<file path="config.mk">
export PLATFORM = ihp-sg13g2
export DESIGN_NAME = cc_sar_search_flat
export DESIGN_NICKNAME = d
export VERILOG_FILES = /design/src/rtl/cc_sar_search_if.sv /design/src/rtl/cc_sar_search.sv /design/src/flat_wrapper.sv
export SDC_FILE = /design/constraint.sdc
export NUM_CORES = 1
export LEC_CHECK = 0
export ABC_AREA = 1
export BUFFER_PORTS_ARGS = -buffer_cell sg13g2_buf_2
export CORE_UTILIZATION = 35
export CTS_CLUSTER_DIAMETER = 100
export DETAILED_ROUTE_END_ITERATION = 8
export SLEW_MARGIN = 5
export SYNTH_ARGS = -nofsm -noshare
export SYNTH_HDL_FRONTEND = slang
export SYNTH_SLANG_ARGS = --single-unit
export TNS_END_PERCENT = 50
</file>
<file path="constraint.sdc">
create_clock -name CC_SAR_SEARCH_CLOCK_50 -period 1.4 [get_ports CC_SAR_SEARCH_CLOCK_50]
set_input_delay 0.07 -clock CC_SAR_SEARCH_CLOCK_50 [delete_from_list [all_inputs] [get_ports CC_SAR_SEARCH_CLOCK_50]]
set_output_delay 0.07 -clock CC_SAR_SEARCH_CLOCK_50 [all_outputs]
set_load 0.01 [all_outputs]
</file>
<file path="src/rtl/cc_sar_search_if.sv">
// ---------------------------------------------------------------------------
// cc_sar_search_if
//   Groups the successive-approximation search handshake and the external
//   comparator connections into one bundle.
//
//   Signals (W = NUMBER_DATAWIDTH):
//     CC_SAR_SEARCH_start_In      1  request a new search (used only when idle)
//     CC_SAR_SEARCH_lessthan_In   1  comparator result: unknown X < trial
//     CC_SAR_SEARCH_trial_OutBUS  W  trial value fed to comparator operand B
//     CC_SAR_SEARCH_result_OutBUS W  search result (equals X after completion)
//     CC_SAR_SEARCH_busy_Out      1  search in progress (TEST or DONE)
//     CC_SAR_SEARCH_done_Out      1  one-cycle pulse, result valid
//
//   Modports:
//     master - requester / comparator side (drives start and lessthan)
//     slave  - the search engine
// ---------------------------------------------------------------------------
interface cc_sar_search_if #(
  parameter int NUMBER_DATAWIDTH = 8
);
  logic                        CC_SAR_SEARCH_start_In;
  logic                        CC_SAR_SEARCH_lessthan_In;
  logic [NUMBER_DATAWIDTH-1:0] CC_SAR_SEARCH_trial_OutBUS;
  logic [NUMBER_DATAWIDTH-1:0] CC_SAR_SEARCH_result_OutBUS;
  logic                        CC_SAR_SEARCH_busy_Out;
  logic                        CC_SAR_SEARCH_done_Out;

  modport master (
    output CC_SAR_SEARCH_start_In,
    output CC_SAR_SEARCH_lessthan_In,
    input  CC_SAR_SEARCH_trial_OutBUS,
    input  CC_SAR_SEARCH_result_OutBUS,
    input  CC_SAR_SEARCH_busy_Out,
    input  CC_SAR_SEARCH_done_Out
  );

  modport slave (
    input  CC_SAR_SEARCH_start_In,
    input  CC_SAR_SEARCH_lessthan_In,
    output CC_SAR_SEARCH_trial_OutBUS,
    output CC_SAR_SEARCH_result_OutBUS,
    output CC_SAR_SEARCH_busy_Out,
    output CC_SAR_SEARCH_done_Out
  );
endinterface

</file>
<file path="src/rtl/cc_sar_search.sv">
// ---------------------------------------------------------------------------
// cc_sar_search
//   Successive-approximation search for an unknown value X that lives behind
//   an external combinational comparator. One bit is decided per clock, MSB
//   first; a W-bit search takes W TEST cycles plus one DONE cycle.
//
//   Ports:
//     CC_SAR_SEARCH_CLOCK_50      in   clock, rising edge
//     CC_SAR_SEARCH_RESET_InHigh  in   synchronous active-high reset
//     bus                         slave modport of cc_sar_search_if
//                                 (start/lessthan in, trial/result/busy/done out)
// ---------------------------------------------------------------------------
module cc_sar_search #(
  parameter int NUMBER_DATAWIDTH = 8
) (
  input  logic              CC_SAR_SEARCH_CLOCK_50,
  input  logic              CC_SAR_SEARCH_RESET_InHigh,
  cc_sar_search_if.slave    bus
);
  localparam int W  = NUMBER_DATAWIDTH;
  localparam int IW = (W > 2) ? $clog2(W) : 1;

  typedef enum logic [1:0] {IDLE, TEST, DONE} state_t;

  state_t          state_reg, state_next;
  logic [W-1:0]    trial_reg, trial_next;
  logic [W-1:0]    result_reg, result_next;
  logic [IW-1:0]   index_reg, index_next;
  logic [W-1:0]    acc;
  logic            busy, done;

  // State and datapath registers
  always_ff @(posedge CC_SAR_SEARCH_CLOCK_50) begin
    if (CC_SAR_SEARCH_RESET_InHigh) begin
      state_reg  <= IDLE;
      trial_reg  <= '0;
      result_reg <= '0;
      index_reg  <= '0;
    end else begin
      state_reg  <= state_next;
      trial_reg  <= trial_next;
      result_reg <= result_next;
      index_reg  <= index_next;
    end
  end

  // Next-state and datapath update
  always_comb begin
    state_next  = state_reg;
    trial_next  = trial_reg;
    result_next = result_reg;
    index_next  = index_reg;

    // The trial currently presented already carries the bit under test set;
    // the comparator decides whether that bit survives.
    acc = trial_reg;
    if (bus.CC_SAR_SEARCH_lessthan_In) begin
      acc[index_reg] = 1'b0;
    end

    case (state_reg)
      IDLE: begin
        trial_next = '0;
        if (bus.CC_SAR_SEARCH_start_In) begin
          state_next  = TEST;
          trial_next  = {1'b1, {(W-1){1'b0}}};
          result_next = '0;
          index_next  = IW'(W-1);
        end
      end
      TEST: begin
        if (index_reg == '0) begin
          // Last bit decided: publish the result, trial keeps its last value
          result_next = acc;
          state_next  = DONE;
        end else begin
          trial_next = acc | (W'(1) << (index_reg - 1'b1));
          index_next = index_reg - 1'b1;
        end
      end
      DONE: begin
        state_next = IDLE;
        trial_next = '0;
      end
      default: begin
        state_next = IDLE;
        trial_next = '0;
      end
    endcase
  end

  // Outputs decoded purely from registered state
  always_comb begin
    busy = 1'b0;
    done = 1'b0;
    case (state_reg)
      TEST:    busy = 1'b1;
      DONE: begin
        busy = 1'b1;
        done = 1'b1;
      end
      default: ;
    endcase
  end

  assign bus.CC_SAR_SEARCH_trial_OutBUS  = trial_reg;
  assign bus.CC_SAR_SEARCH_result_OutBUS = result_reg;
  assign bus.CC_SAR_SEARCH_busy_Out      = busy;
  assign bus.CC_SAR_SEARCH_done_Out      = done;

endmodule

</file>
<file path="src/flat_wrapper.sv">
// flat-port wrapper written by rule: the top's interface ports become plain ports
module cc_sar_search_flat 
#(
  parameter int NUMBER_DATAWIDTH = 8
)
  (CC_SAR_SEARCH_CLOCK_50, CC_SAR_SEARCH_RESET_InHigh, bus_CC_SAR_SEARCH_start_In, bus_CC_SAR_SEARCH_lessthan_In, bus_CC_SAR_SEARCH_trial_OutBUS, bus_CC_SAR_SEARCH_result_OutBUS, bus_CC_SAR_SEARCH_busy_Out, bus_CC_SAR_SEARCH_done_Out);
  cc_sar_search_if #(.NUMBER_DATAWIDTH(NUMBER_DATAWIDTH)) bus_i ();
  input  logic CC_SAR_SEARCH_CLOCK_50;
  input  logic CC_SAR_SEARCH_RESET_InHigh;
  input wire logic [$bits(bus_i.CC_SAR_SEARCH_start_In)-1:0] bus_CC_SAR_SEARCH_start_In;
  input wire logic [$bits(bus_i.CC_SAR_SEARCH_lessthan_In)-1:0] bus_CC_SAR_SEARCH_lessthan_In;
  output wire logic [$bits(bus_i.CC_SAR_SEARCH_trial_OutBUS)-1:0] bus_CC_SAR_SEARCH_trial_OutBUS;
  output wire logic [$bits(bus_i.CC_SAR_SEARCH_result_OutBUS)-1:0] bus_CC_SAR_SEARCH_result_OutBUS;
  output wire logic [$bits(bus_i.CC_SAR_SEARCH_busy_Out)-1:0] bus_CC_SAR_SEARCH_busy_Out;
  output wire logic [$bits(bus_i.CC_SAR_SEARCH_done_Out)-1:0] bus_CC_SAR_SEARCH_done_Out;
  assign bus_i.CC_SAR_SEARCH_start_In = bus_CC_SAR_SEARCH_start_In;
  assign bus_i.CC_SAR_SEARCH_lessthan_In = bus_CC_SAR_SEARCH_lessthan_In;
  assign bus_CC_SAR_SEARCH_trial_OutBUS = bus_i.CC_SAR_SEARCH_trial_OutBUS;
  assign bus_CC_SAR_SEARCH_result_OutBUS = bus_i.CC_SAR_SEARCH_result_OutBUS;
  assign bus_CC_SAR_SEARCH_busy_Out = bus_i.CC_SAR_SEARCH_busy_Out;
  assign bus_CC_SAR_SEARCH_done_Out = bus_i.CC_SAR_SEARCH_done_Out;
  cc_sar_search #(.NUMBER_DATAWIDTH(NUMBER_DATAWIDTH)) u_core (.CC_SAR_SEARCH_CLOCK_50(CC_SAR_SEARCH_CLOCK_50), .CC_SAR_SEARCH_RESET_InHigh(CC_SAR_SEARCH_RESET_InHigh), .bus(bus_i));
endmodule
</file>
# [After elaboration in Yosys (flattened, before gate mapping)]
# Cells that the tools add are included.
# Widths: inputs -> output; s select.
[word_totals] regBits=21 latchBits=0 ramBits=0 romBits=0 out_inout_bits=18 elab_cells=41 n_memories=0
[classes] add_sub_neg=1 n_mul=0 n_div=0 magnitude_cmp=2 eq_ne=5 shifts=1 n_mux=17 bitwise=3 n_reduce_logical=8
[ops] cell="$mux 8" count=5
[ops] cell="$pmux 8 s2" count=2
[ops] cell="$and 8x8->8" count=1
[ops] cell="$not 8->8" count=1
[ops] cell="$or 8x8->8" count=1
[ops] cell="$shl 1x3->8 const A" count=1
[ops] cell="$mux 3" count=2
[ops] cell="$pmux 3 s2" count=1
[ops] cell="$reduce_and 3->1" count=2
[ops] cell="$lt 3x4->1 const B" count=1
[ops] cell="$mux 2" count=2
[ops] cell="$ne 2x2->1 const B" count=2
[ops] cell="$pmux 2 s2" count=1
[ops] cell="$demux 1 s3" count=1
[ops] cell="$ge 3x1->1 const B" count=1
[ops] cell="$logic_not 3->1" count=1
[ops] cell="$mux 1" count=3
[ops] cell="$sub 3x1->3 const B" count=1
[ops] cell="$eq 2x1->1 const B" count=1
[ops] cell="$eq 2x2->1 const B" count=1
[ops] cell="$logic_not 2->1" count=1
[ops] cell="$ne 2x1->1 const B" count=1
[ops] cell="$reduce_and 2->1" count=1
[ops] cell="$reduce_bool 2->1" count=1
[ops] cell="other kinds (2)" count=2

# [Longest topological paths before layout]
# Gate-level depths: netlist (run 1).
[logic_depth] word_depth=10 depth_mapped=7 mapped_depth_nobuf=6

# [Worst setup path after synthesis (run 1)]
# OpenSTA, ideal clock, no wires.
[synth_path] path_kind="register to register" startpoint="register u_core.index_reg[0]" endpoint="register u_core.trial_reg[0], in the netlist u_core.bus.CC_SAR_SEARCH_trial_OutBUS[0]" arrival_time_ps=650 t_required_ps=1281 setup_slack_ps=631 stages_incl_launch_ff=6 path_buffers=1 period_less_slack_ps=769 path_cell_list="dfrbpq_1 > nor2_2 > nand3_1 > buf_4 > o21ai_1 > nor2_1"
[synth_between] elab_chain_cells=10 word_cells_on_any_way=15 classes_between="add/sub (1); order compare (2); eq/ne (1); shift (1); mux (5); bitwise (3); reduce/logical (2)"
[synth_rtl] item="start: declaration" line="cc_sar_search.sv:28" text="logic [IW-1:0] index_reg, index_next;"
[synth_rtl] item="start signal: assignment" line="cc_sar_search.sv:43" text="index_reg <= index_next;"
[synth_rtl] item="$lt 3x4->1 (not written as such) / $ge 3x1->1 (equally long branches)" line="cc_sar_search.sv:58" text="acc[index_reg] = 1'b0;"
[synth_rtl] item="$logic_and 1x1->1 (not written as such)" line="cc_sar_search.sv:58"
[synth_rtl] item="$mux 1 (not written as such)" line="cc_sar_search.sv:58"
[synth_rtl] item="$demux 1 s3" line="cc_sar_search.sv:58"
[synth_rtl] item="$not 8->8 (no line)"
[synth_rtl] item="$and 8x8->8 (no line)"
[synth_rtl] item="$mux 8" line="cc_sar_search.sv:57" text="if (bus.CC_SAR_SEARCH_lessthan_In) begin"
[synth_rtl] item="$or 8x8->8" line="cc_sar_search.sv:77" text="trial_next = acc | (W'(1) << (index_reg - 1'b1));"
[synth_rtl] item="$mux 8" line="cc_sar_search.sv:72" text="if (index_reg == '0) begin"
[synth_rtl] item="$pmux 8 s2" line="cc_sar_search.sv:61" text="case (state_reg)"
[synth_rtl] item="end signal: assignment" line="cc_sar_search.sv:41" text="trial_reg <= trial_next;"
[synth_rtl] item="end: declaration" line="cc_sar_search.sv:26" text="logic [W-1:0] trial_reg, trial_next;"
# Parallel ways exist; a longest one is shown, timed or not. The select of a mux whose other input is x is not followed.
# A chain may end at the register's enable or synchronous reset.

# [Final worst setup path (run 1)]
[layout_path] startpoint="register u_core.index_reg[2]" endpoint="register u_core.result_reg[0], in the netlist u_core.bus.CC_SAR_SEARCH_result_OutBUS[0]"
[layout_between] elab_chain_cells=9 word_cells_on_any_way=13 classes_between="order compare (2); eq/ne (1); mux (5); bitwise (2); reduce/logical (3)"
[layout_rtl] item="$lt 3x4->1 (not written as such) / $ge 3x1->1 (equally long branches)" line="cc_sar_search.sv:58"
[layout_rtl] item="$logic_and 1x1->1 (not written as such)" line="cc_sar_search.sv:58"
[layout_rtl] item="$mux 1 (not written as such)" line="cc_sar_search.sv:58"
[layout_rtl] item="$demux 1 s3" line="cc_sar_search.sv:58"
[layout_rtl] item="$not 8->8 (no line)"
[layout_rtl] item="$and 8x8->8 (no line)"
[layout_rtl] item="$mux 8" line="cc_sar_search.sv:57"
[layout_rtl] item="$mux 8" line="cc_sar_search.sv:72"
[layout_rtl] item="$pmux 8 s2" line="cc_sar_search.sv:61"
[layout_rtl] item="end signal: assignment" line="cc_sar_search.sv:42" text="result_reg <= result_next;"
[layout_rtl] item="end: declaration" line="cc_sar_search.sv:27" text="logic [W-1:0] result_reg, result_next;"
# Parallel ways exist; a longest one is shown, timed or not. The select of a mux whose other input is x is not followed.

==> qor.csv, run 1 <==
metric,value,unit
ys_warn_count,1,
synth_area_leaders,"dfrbpq_1 53%, nand3_1 11%, a21oi_1 9.9%",
outcome,finished clean,
portBuffers,21,
drtPass1Iterations,4,
cts_tree,done,
yosysSeqAreaShare,0.532,
hold_viol_final,0,
cts_buffers,5,
die_h,109,um
cts.clk_slew.worst_paths,0.05,ns
hold_path_class,in2reg,
post-route-util,0.438,
drt_wl_total,3550,um
grt_pass1_vias,1000,
required,1.47,ns
drv_slew,0,
synthesis.area,1930,um^2
cts_hold_buf,0,
route.detailed.drc,0,
cp-end-kind,register,
antenna_found_initial,0,
p_leak,192,nW
routabilityCongestion,0.461,
clkSinkCount,21,
powerDensity,554,nW/um^2
tightestPinTransition,0.236,ns
peakVddDrop,2650,uV
fin_setup_tns,0,ns
drtIter0Drc,103,
cpPeakStageDelay,0.25,ns
worstPathMaxFanout,8,
fin_skew,0.00765,ns
wl_per_cell,20.3,um
worstSetupStartpointType,register,
slew-limit-headroom,0.906,
io_pins,22,
die_area,11900,um^2
n_antenna_cell,0,
nNetsFinal,178,
grtUsageTotal,0.0455,
crit_path_frequent_cell,nand3_1,
fillers,348,
coreArea,5310,um^2
fanout_violations,0,
setup_viol,0,
finalCriticalPeriod,1.12,ns
rsz0062_at_grt,no,
fmax,891,MHz
cp.arrival,1.19,ns
drv_cap,0,
synth_top_cell_area_share,0.532,
ys_types,20,
grt_pass1_wl,5950,um
drive_gt1_frac,0.177,
insertion_delay,0.20,ns
cts-htree-levels,2,
crit_chain,"inv_1, nand3_1, buf_1, nand3_1, nand2_1, nor2_1",
rows,19,
taps,0,
avgViaCountPerCell,5.42,
max-clock-path-buffers,2,
period_share,0.802,
syn_inst,124,
die_x,109,um
start_util,0.364,
path_class,reg2reg,
syn_avg_cell_area,15.6,um^2
synthToLayoutAreaGrowth,20.3,%
drtAntennaViolNets,0,
root_buffer,buf_4,
vias,949,
cts-resized-gates,0,
dp_hpwl,2800,um
globalRouteOverflowTotal,0,
cts_setup_buffers,0,
slowest_stage,dfrbpq_1,
synth.ff_latch_count,21,
grt_max_degree,9,
yosysTopAreaCell,dfrbpq_1,
cell type report:
cell class                 count  area [um^2]  share of cell area
sequential                    21         1030               0.443
multi-input combinational     84          733               0.315
timing repair buffer          29          249               0.107
tie                           21          152              0.0656
clock buffer                   5         72.6              0.0312
inverter                      12         72.6              0.0312
clock inverter                 3         16.3             0.00703
kinds of logic after synthesis:
logic type             count (synthesis)  share of synthesized area
buffers and inverters                 18                     0.0845
other                                  1                    0.00376
DFF                                   21                      0.532
AOI/OAI and AO/OA                     27                      0.131
and+or+nand+nor                       57                      0.249
metal layers:
layer | routed length (um) | part of all wire | GRT usage | up-vias
Metal4 | 15 | 0.0042 | 0 | 0
Metal5 | 0 | 0 | 0 | -
Metal2 | 2050 | 0.58 | 0.121 | 431
Metal1 | - | - | - | 512
Metal3 | 1490 | 0.42 | 0.0677 | 6
path summary, 6_finish.rpt:
check	startpoint	slack, ns	cells after the start	to
max reg2reg	u_core.index_reg[2]	0.28	6	u_core.bus.CC_SAR_SEARCH_result_OutBUS[0]
min	CC_SAR_SEARCH_RESET_InHigh	0.02	2	u_core.state_reg[0]
min reg2reg	u_core.bus.CC_SAR_SEARCH_result_OutBUS[7]	0.31	2	u_core.bus.CC_SAR_SEARCH_result_OutBUS[7]
max	u_core.index_reg[2]	0.28	6	u_core.bus.CC_SAR_SEARCH_result_OutBUS[0]
power by group:
group / switching, W / internal, W
logic: 0.0000993 / 0.0000436
registers: 0.0000205 / 0.000845
clock network: 0.000142 / 0.000138
stage by stage:
step	instances	hold slack (ns)	setup slack [ns]	total power, W	area, um^2
6_report	175	0.0232	0.278	0.00129	2320
2_1_floorplan	144	0.187	0.631	0.000983	2080
5_1_grt	175	0.0222	0.158	0.00135	2320
3_3_place_gp	167	0.235	0.335	0.00101	2240
4_1_cts	175	0.0208	0.283	0.00130	2320
3_5_place_dp	167	0.234	0.321	0.00102	2240
cells in the mapped netlist (all sizes together):
cell and number:
o21ai 4, a21oi 21, nand2b 1, tiehi 1, inv 12, nand2 16, nor2 11, nor3 2
buf 6, a21o 2, dfrbpq 21, nor2b 2, nand4 1, nand3 24
critical path: cells and delay by family, from the launching register on:
kind                   cells  cell delay [ns]
AND/OR/NAND/NOR            4             0.41
buffers and inverters      2             0.33
flip-flops                 1             0.25
layout by cell type, fill, tap and decap left out:
cell type,instances
buf_4,5
dfrbpq_1,21
nor2_1,9
nand2_1,15
nor2_2,2
nor2b_1,2
nand2_2,1
o21ai_1,4
nand4_1,1
a21o_1,2
buf_1,8
inv_1,13
buf_2,21
nor3_1,2
tiehi,21
a21oi_1,21
nand3_1,24
inv_4,1
inv_2,1
nand2b_1,1
(Power assumes the default switching activity.)
==> run 2: changes to the inputs <==
- clock period: 1.4 -> 0.97 ns (I/O delays scaled with it)
==> run 2 against run 1 <==
  * Sequential cell count did not move
  * Die area did not move
  * Non-clock buffer count rose by 5
  * Register-to-register slack got worse by 0.24 ns
  * Cell count rose by 2.9%
  * Combinational power rose by 62%
  * Utilization rose by 1.1 points
  * Fmax rose by 21%
  * Clock power rose by 43%
  * Largest cell class unchanged
==> qor.csv, run 2 (same netlist as run 1, synthesis figures left out) <==
metric,value,unit,change
reg2reg_from,u_core.state_reg[0],,was u_core.index_reg[2]
grtUsageTotal,0.0425,,was 0.0455
drive_gt1_frac,0.194,,was 0.177
route.detailed.drc,0,,unchanged
drt_wl_total,3450,um,was 3550 um
cpPeakStageDelay,0.22,ns,was 0.25 ns
insertion_delay,0.19,ns,was 0.20 ns
clkSinkCount,21,,unchanged
drv_cap,0,,unchanged
rows,19,,unchanged
hold_path_class,in2reg,,unchanged
fmax,1080,MHz,was 891 MHz
max-clock-path-buffers,2,,unchanged
required,1.03,ns,was 1.47 ns
taps,0,,unchanged
die_h,109,um,unchanged
slew-limit-headroom,0.923,,was 0.906
worstSetupStartpointType,register,,unchanged
grt_max_degree,9,,unchanged
tightestPinTransition,0.194,ns,was 0.236 ns
drtPass1Iterations,4,,unchanged
period_share,0.956,,was 0.802
fillers,341,,was 348
synthToLayoutAreaGrowth,23.3,%,was 20.3%
drtIter0Drc,65,,was 103
die_area,11900,um^2,unchanged
cts.clk_slew.worst_paths,0.05,ns,about the same
dp_hpwl,2660,um,was 2800 um
outcome,finished clean,,unchanged
antenna_found_initial,0,,unchanged
cts_tree,done,,unchanged
root_buffer,buf_4,,unchanged
finalCriticalPeriod,0.927,ns,was 1.12 ns
cp-endpoint,u_core.bus.CC_SAR_SEARCH_result_OutBUS[6],,was u_core.bus.CC_SAR_SEARCH_result_OutBUS[0]
reg2reg_slack,0.04,ns,was 0.28 ns
reg2reg_depth,6,,unchanged
cp.arrival,0.99,ns,was 1.19 ns
layout_common_cells,"24 x nand3_1, 24 x buf_2, 21 x a21oi_1, 21 x dfrbpq_1, 21 x tiehi",,"was 24 x nand3_1, 21 x a21oi_1, 21 x buf_2, 21 x dfrbpq_1, 21 x tiehi"
pre_cts_ws,0.0761,ns,was 0.321 ns
path_class,reg2reg,,unchanged
cts_setup_buffers,0,,unchanged
setup_viol,0,,unchanged
globalRouteOverflowTotal,0,,unchanged
routabilityCongestion,0.461,,about the same
timing.final.ws_setup,0.0425,ns,was 0.278 ns
startpoint,u_core.state_reg[0],,was u_core.index_reg[2]
portBuffers,21,,unchanged
n_antenna_cell,0,,unchanged
start_util,0.364,,unchanged
reg2reg_to,u_core.bus.CC_SAR_SEARCH_result_OutBUS[6],,was u_core.bus.CC_SAR_SEARCH_result_OutBUS[0]
nNetsFinal,183,,was 178
io_pins,22,,unchanged
fanout_violations,0,,unchanged
vias,937,,was 949
powerDensity,787,nW/um^2,was 554 nW/um^2
die_x,109,um,unchanged
cts-htree-levels,2,,unchanged
cp-end-kind,register,,unchanged
peakVddDrop,2820,uV,was 2650 uV
drv_slew,0,,unchanged
cts_buffers,5,,unchanged
slowest_stage,dfrbpq_1,,unchanged
cts_hold_buf,0,,unchanged
hold_viol_final,0,,unchanged
grt_pass1_vias,987,,was 1000
crit_chain,"inv_4, nor2_2, buf_8, buf_1, nand3_1, a21oi_1",,"was inv_1, nand3_1, buf_1, nand3_1, nand2_1, nor2_1"
worstPathMaxFanout,6,,was 8
grt_pass1_wl,5670,um,was 5950 um
cts-resized-gates,0,,unchanged
avgViaCountPerCell,5.21,,was 5.42
p_leak,188,nW,was 192 nW
rsz0062_at_grt,yes,,was no
post-route-util,0.449,,was 0.438
coreArea,5310,um^2,unchanged
fin_skew,0.00582,ns,was 0.00765 ns
drtAntennaViolNets,0,,unchanged
wl_per_cell,19.2,um,was 20.3 um
[run 2: cell type report]
type                       count  area (um^2)  share of cell area
inverter                      12         72.6              0.0305
clock inverter                 3         16.3             0.00685
sequential                    21         1030               0.432
clock buffer                   5         72.6              0.0305
tie                           21          152              0.0640
multi-input combinational     84          733               0.308
timing repair buffer          34          307               0.129
[run 2: worst min-delay path by stage]
stage / from / endpoint / slack, ns / cells after the start
after detailed placement: CC_SAR_SEARCH_RESET_InHigh / u_core.bus.CC_SAR_SEARCH_trial_OutBUS[7] / 0.21 / 2
after floorplan: CC_SAR_SEARCH_RESET_InHigh / u_core.bus.CC_SAR_SEARCH_trial_OutBUS[3] / 0.17 / 3
final: CC_SAR_SEARCH_RESET_InHigh / u_core.state_reg[0] / 0.01 / 2
after global routing: CC_SAR_SEARCH_RESET_InHigh / u_core.bus.CC_SAR_SEARCH_trial_OutBUS[7] / 0.004 / 2
after CTS: CC_SAR_SEARCH_RESET_InHigh / u_core.state_reg[0] / 0.008 / 2
after global placement: CC_SAR_SEARCH_RESET_InHigh / u_core.state_reg[0] / 0.21 / 2
[run 2: metal layers]
layer,global-route usage,wire length (um),vias up
Metal5,0,0,-
Metal4,0,38,0
Metal3,0.0609,1400,10
Metal2,0.117,2010,407
Metal1,-,-,520
[run 2: power breakdown]
group / switching, W / internal (W)
combinational: 0.000153 / 0.0000793
clock: 0.000201 / 0.000199
sequential: 0.0000213 / 0.00122
[run 2: per-stage QoR]
| step | hold slack [ns] | instances | total power [W] | instance area [um^2] | TNS (ns) |
|---|---|---|---|---|---|
| 6_report | 0.00993 | 180 | 0.00187 | 2380 | 0 |
| 5_1_grt | 0.00428 | 180 | 0.00196 | 2380 | -0.0560 |
| 4_1_cts | 0.00783 | 180 | 0.00188 | 2370 | 0 |
| 3_5_place_dp | 0.213 | 172 | 0.00148 | 2280 | 0 |
| 3_3_place_gp | 0.212 | 172 | 0.00148 | 2280 | 0 |
| 2_1_floorplan | 0.166 | 144 | 0.00142 | 2080 | 0 |
[run 2: worst max-delay path, delay by kind of cell (launching register included)]
kind / cells / cell delay (ns)
DFF: 1 / 0.22
and+or+nand+nor: 2 / 0.22
buffers and inverters: 3 / 0.25
AOI/OAI and AO/OA: 1 / 0.10
==> run 3: changes to the inputs <==
- CTS_BUF_LIST: unset -> sg13g2_buf_8 sg13g2_buf_16
- GPL_ROUTABILITY_DRIVEN: unset -> 0
==> run 3 against run 2 <==
  * Hold slack better by 0.056 ns
  * Clock power up 55%
  * Non-clock buffer count unchanged
  * Cell count unchanged
  * First-iteration DRC count up 23%
  * Fmax up 4.8%
  * Wire length down 1.5%
  * Die area unchanged
  * Critical path type unchanged
  * Critical endpoint unchanged
  * Largest power group unchanged
==> qor.csv, run 3 (same netlist as run 1, synthesis figures left out) <==
metric,value,unit,change
outcome,finished clean,,unchanged
crit_chain,"inv_4, nor2_2, buf_8, buf_1, nand3_1, a21oi_1",,unchanged
period_share,0.913,,was 0.956
cts.clk_slew.worst_paths,0.03,ns,was 0.05 ns
fin_setup_tns,0,ns,unchanged
cp.arrival,0.90,ns,was 0.99 ns
grt_pass1_vias,980,,was 987
cts-htree-levels,2,,unchanged
required,0.98,ns,was 1.03 ns
grtUsageTotal,0.0425,,about the same
drtAntennaViolNets,0,,unchanged
rows,19,,unchanged
n_antenna_cell,0,,unchanged
pre_cts_ws,0.0761,ns,unchanged
io_pins,22,,unchanged
vias,955,,was 937
cts_buffers,5,,unchanged
fin_skew,0.00330,ns,was 0.00582 ns
root_buffer,buf_8,,was buf_4
hold_path_class,in2reg,,unchanged
grtUsagemetal2,0.119,,was 0.117
nNetsFinal,183,,unchanged
setup_viol,0,,unchanged
coreArea,5310,um^2,unchanged
worstSetupStartpointType,register,,unchanged
slowest_stage,dfrbpq_1,,unchanged
drive_gt1_frac,0.194,,unchanged
die_x,109,um,unchanged
dpl.cell_count,172,,unchanged
p_leak,187,nW,was 188 nW
grt_max_degree,9,,unchanged
layout_common_cells,"24 x nand3_1, 24 x buf_2, 21 x a21oi_1, 21 x dfrbpq_1, 21 x tiehi",,unchanged
tightestPinTransition,0.199,ns,was 0.194 ns
taps,0,,unchanged
drt_wl_total,3400,um,was 3450 um
grt_use_metal4,0,,unchanged
avgViaCountPerCell,5.31,,was 5.21
use_metal3,0.0591,,was 0.0609
cpPeakStageDelay,0.21,ns,was 0.22 ns
top_usage_layer,Metal2,,unchanged
wl_per_cell,18.9,um,was 19.2 um
hold_viol_final,0,,unchanged
drv_slew,0,,unchanged
power_switching,0.000405,W,was 0.000375 W
drv_cap,0,,unchanged
cp-end-kind,register,,unchanged
hold_ws,0.0660,ns,was 0.00993 ns
p_clk_frac,0.296,,was 0.214
clkSinkCount,21,,unchanged
insertion_delay,0.14,ns,was 0.19 ns
timing.final.ws_setup,0.0846,ns,was 0.0425 ns
globalRouteOverflowTotal,0,,unchanged
fmax,1130,MHz,was 1080 MHz
portBuffers,21,,unchanged
die_h,109,um,unchanged
power,0.00210,W,was 0.00187 W
power.internal,0.00169,W,was 0.00150 W
stdcell_count,180,,unchanged
swShare,0.193,,was 0.200
grt_pass1_wl,5680,um,was 5670 um
synthToLayoutAreaGrowth,25.6,%,was 23.3%
antenna_found_initial,0,,unchanged
max-clock-path-buffers,2,,unchanged
slew-limit-headroom,0.921,,was 0.923
drtIter0Drc,80,,was 65
powerDensity,864,nW/um^2,was 787 nW/um^2
p_comb_frac,0.110,,was 0.124
route.detailed.drc,0,,unchanged
dp_hpwl,2660,um,unchanged
fillers,339,,was 341
worstPathMaxFanout,6,,unchanged
path_class,reg2reg,,unchanged
fanout_violations,0,,unchanged
peakVddDrop,3890,uV,was 2820 uV
die_area,11900,um^2,unchanged
finalCriticalPeriod,0.885,ns,was 0.927 ns
start_util,0.364,,unchanged
drtPass1Iterations,4,,unchanged
pwr-share-seq,0.594,,was 0.662
cts_tree,done,,unchanged
-- run 3: cell types whose count changed in the layout (fill, tap and decap cells not counted) --
cell | before | now
buf_4 | 5 | 0
buf_8 | 1 | 6
-- run 3: area by class of cell --
class	count	area [um^2]	share of cell area
Sequential cell	21	1030	0.424
Clock inverter	3	16.3	0.00673
Multi-Input combinational cell	84	733	0.302
Tie cell	21	152	0.0628
Timing Repair Buffer	34	307	0.126
Clock buffer	5	118	0.0486
Inverter	12	72.6	0.0299
-- run 3: worst paths after layout --
check / startpoint / endpoint / slack, ns / depth (start not counted)
worst max-delay path: u_core.state_reg[0] / u_core.bus.CC_SAR_SEARCH_result_OutBUS[6] / 0.08 / 6
worst min-delay path: CC_SAR_SEARCH_RESET_InHigh / u_core.state_reg[0] / 0.07 / 2
worst max register to register: u_core.state_reg[0] / u_core.bus.CC_SAR_SEARCH_result_OutBUS[6] / 0.08 / 6
worst min register to register: u_core.bus.CC_SAR_SEARCH_result_OutBUS[3] / u_core.bus.CC_SAR_SEARCH_result_OutBUS[3] / 0.30 / 2
-- run 3: power by group through the flow --
stage,Clock [W],Sequential (W),Combinational (W)
after CTS,0.000636,0.00125,0.000221
final,0.000621,0.00125,0.000231
after global placement,0,0.00126,0.000220
after floorplan,0,0.00126,0.000159
after global routing,0.000673,0.00125,0.000261
after detailed placement,0,0.00126,0.000221
-- run 3: per-stage QoR --
step	area [um^2]	utilization
after floorplan	2080	-
after global placement	2280	0.429
after detailed placement	2280	0.429
after CTS	2410	0.454
after global routing	2430	0.457
final	2430	0.457
-- run 3: critical path, delay by kind of cell (launching register included) --
family / cells / cell delay, ns
AND/OR/NAND/NOR: 2 / 0.22
buffers and inverters: 3 / 0.24
AO/OA/AOI/OAI: 1 / 0.08
flip-flops: 1 / 0.21
-- run 3: metal layers --
layer	wire length [um]	up-vias
Metal1	-	522
Metal3	1420	14
Metal5	0	-
Metal2	1930	419
Metal4	45	0
-- run 3: timing repair --
item / in CTS / in global routing
hold buffers: 0 / 0
resized for setup: 0 / 2
setup buffers: 0 / 0
hold endpoints to repair: 0 / 0
setup endpoints to repair: 0 / 4
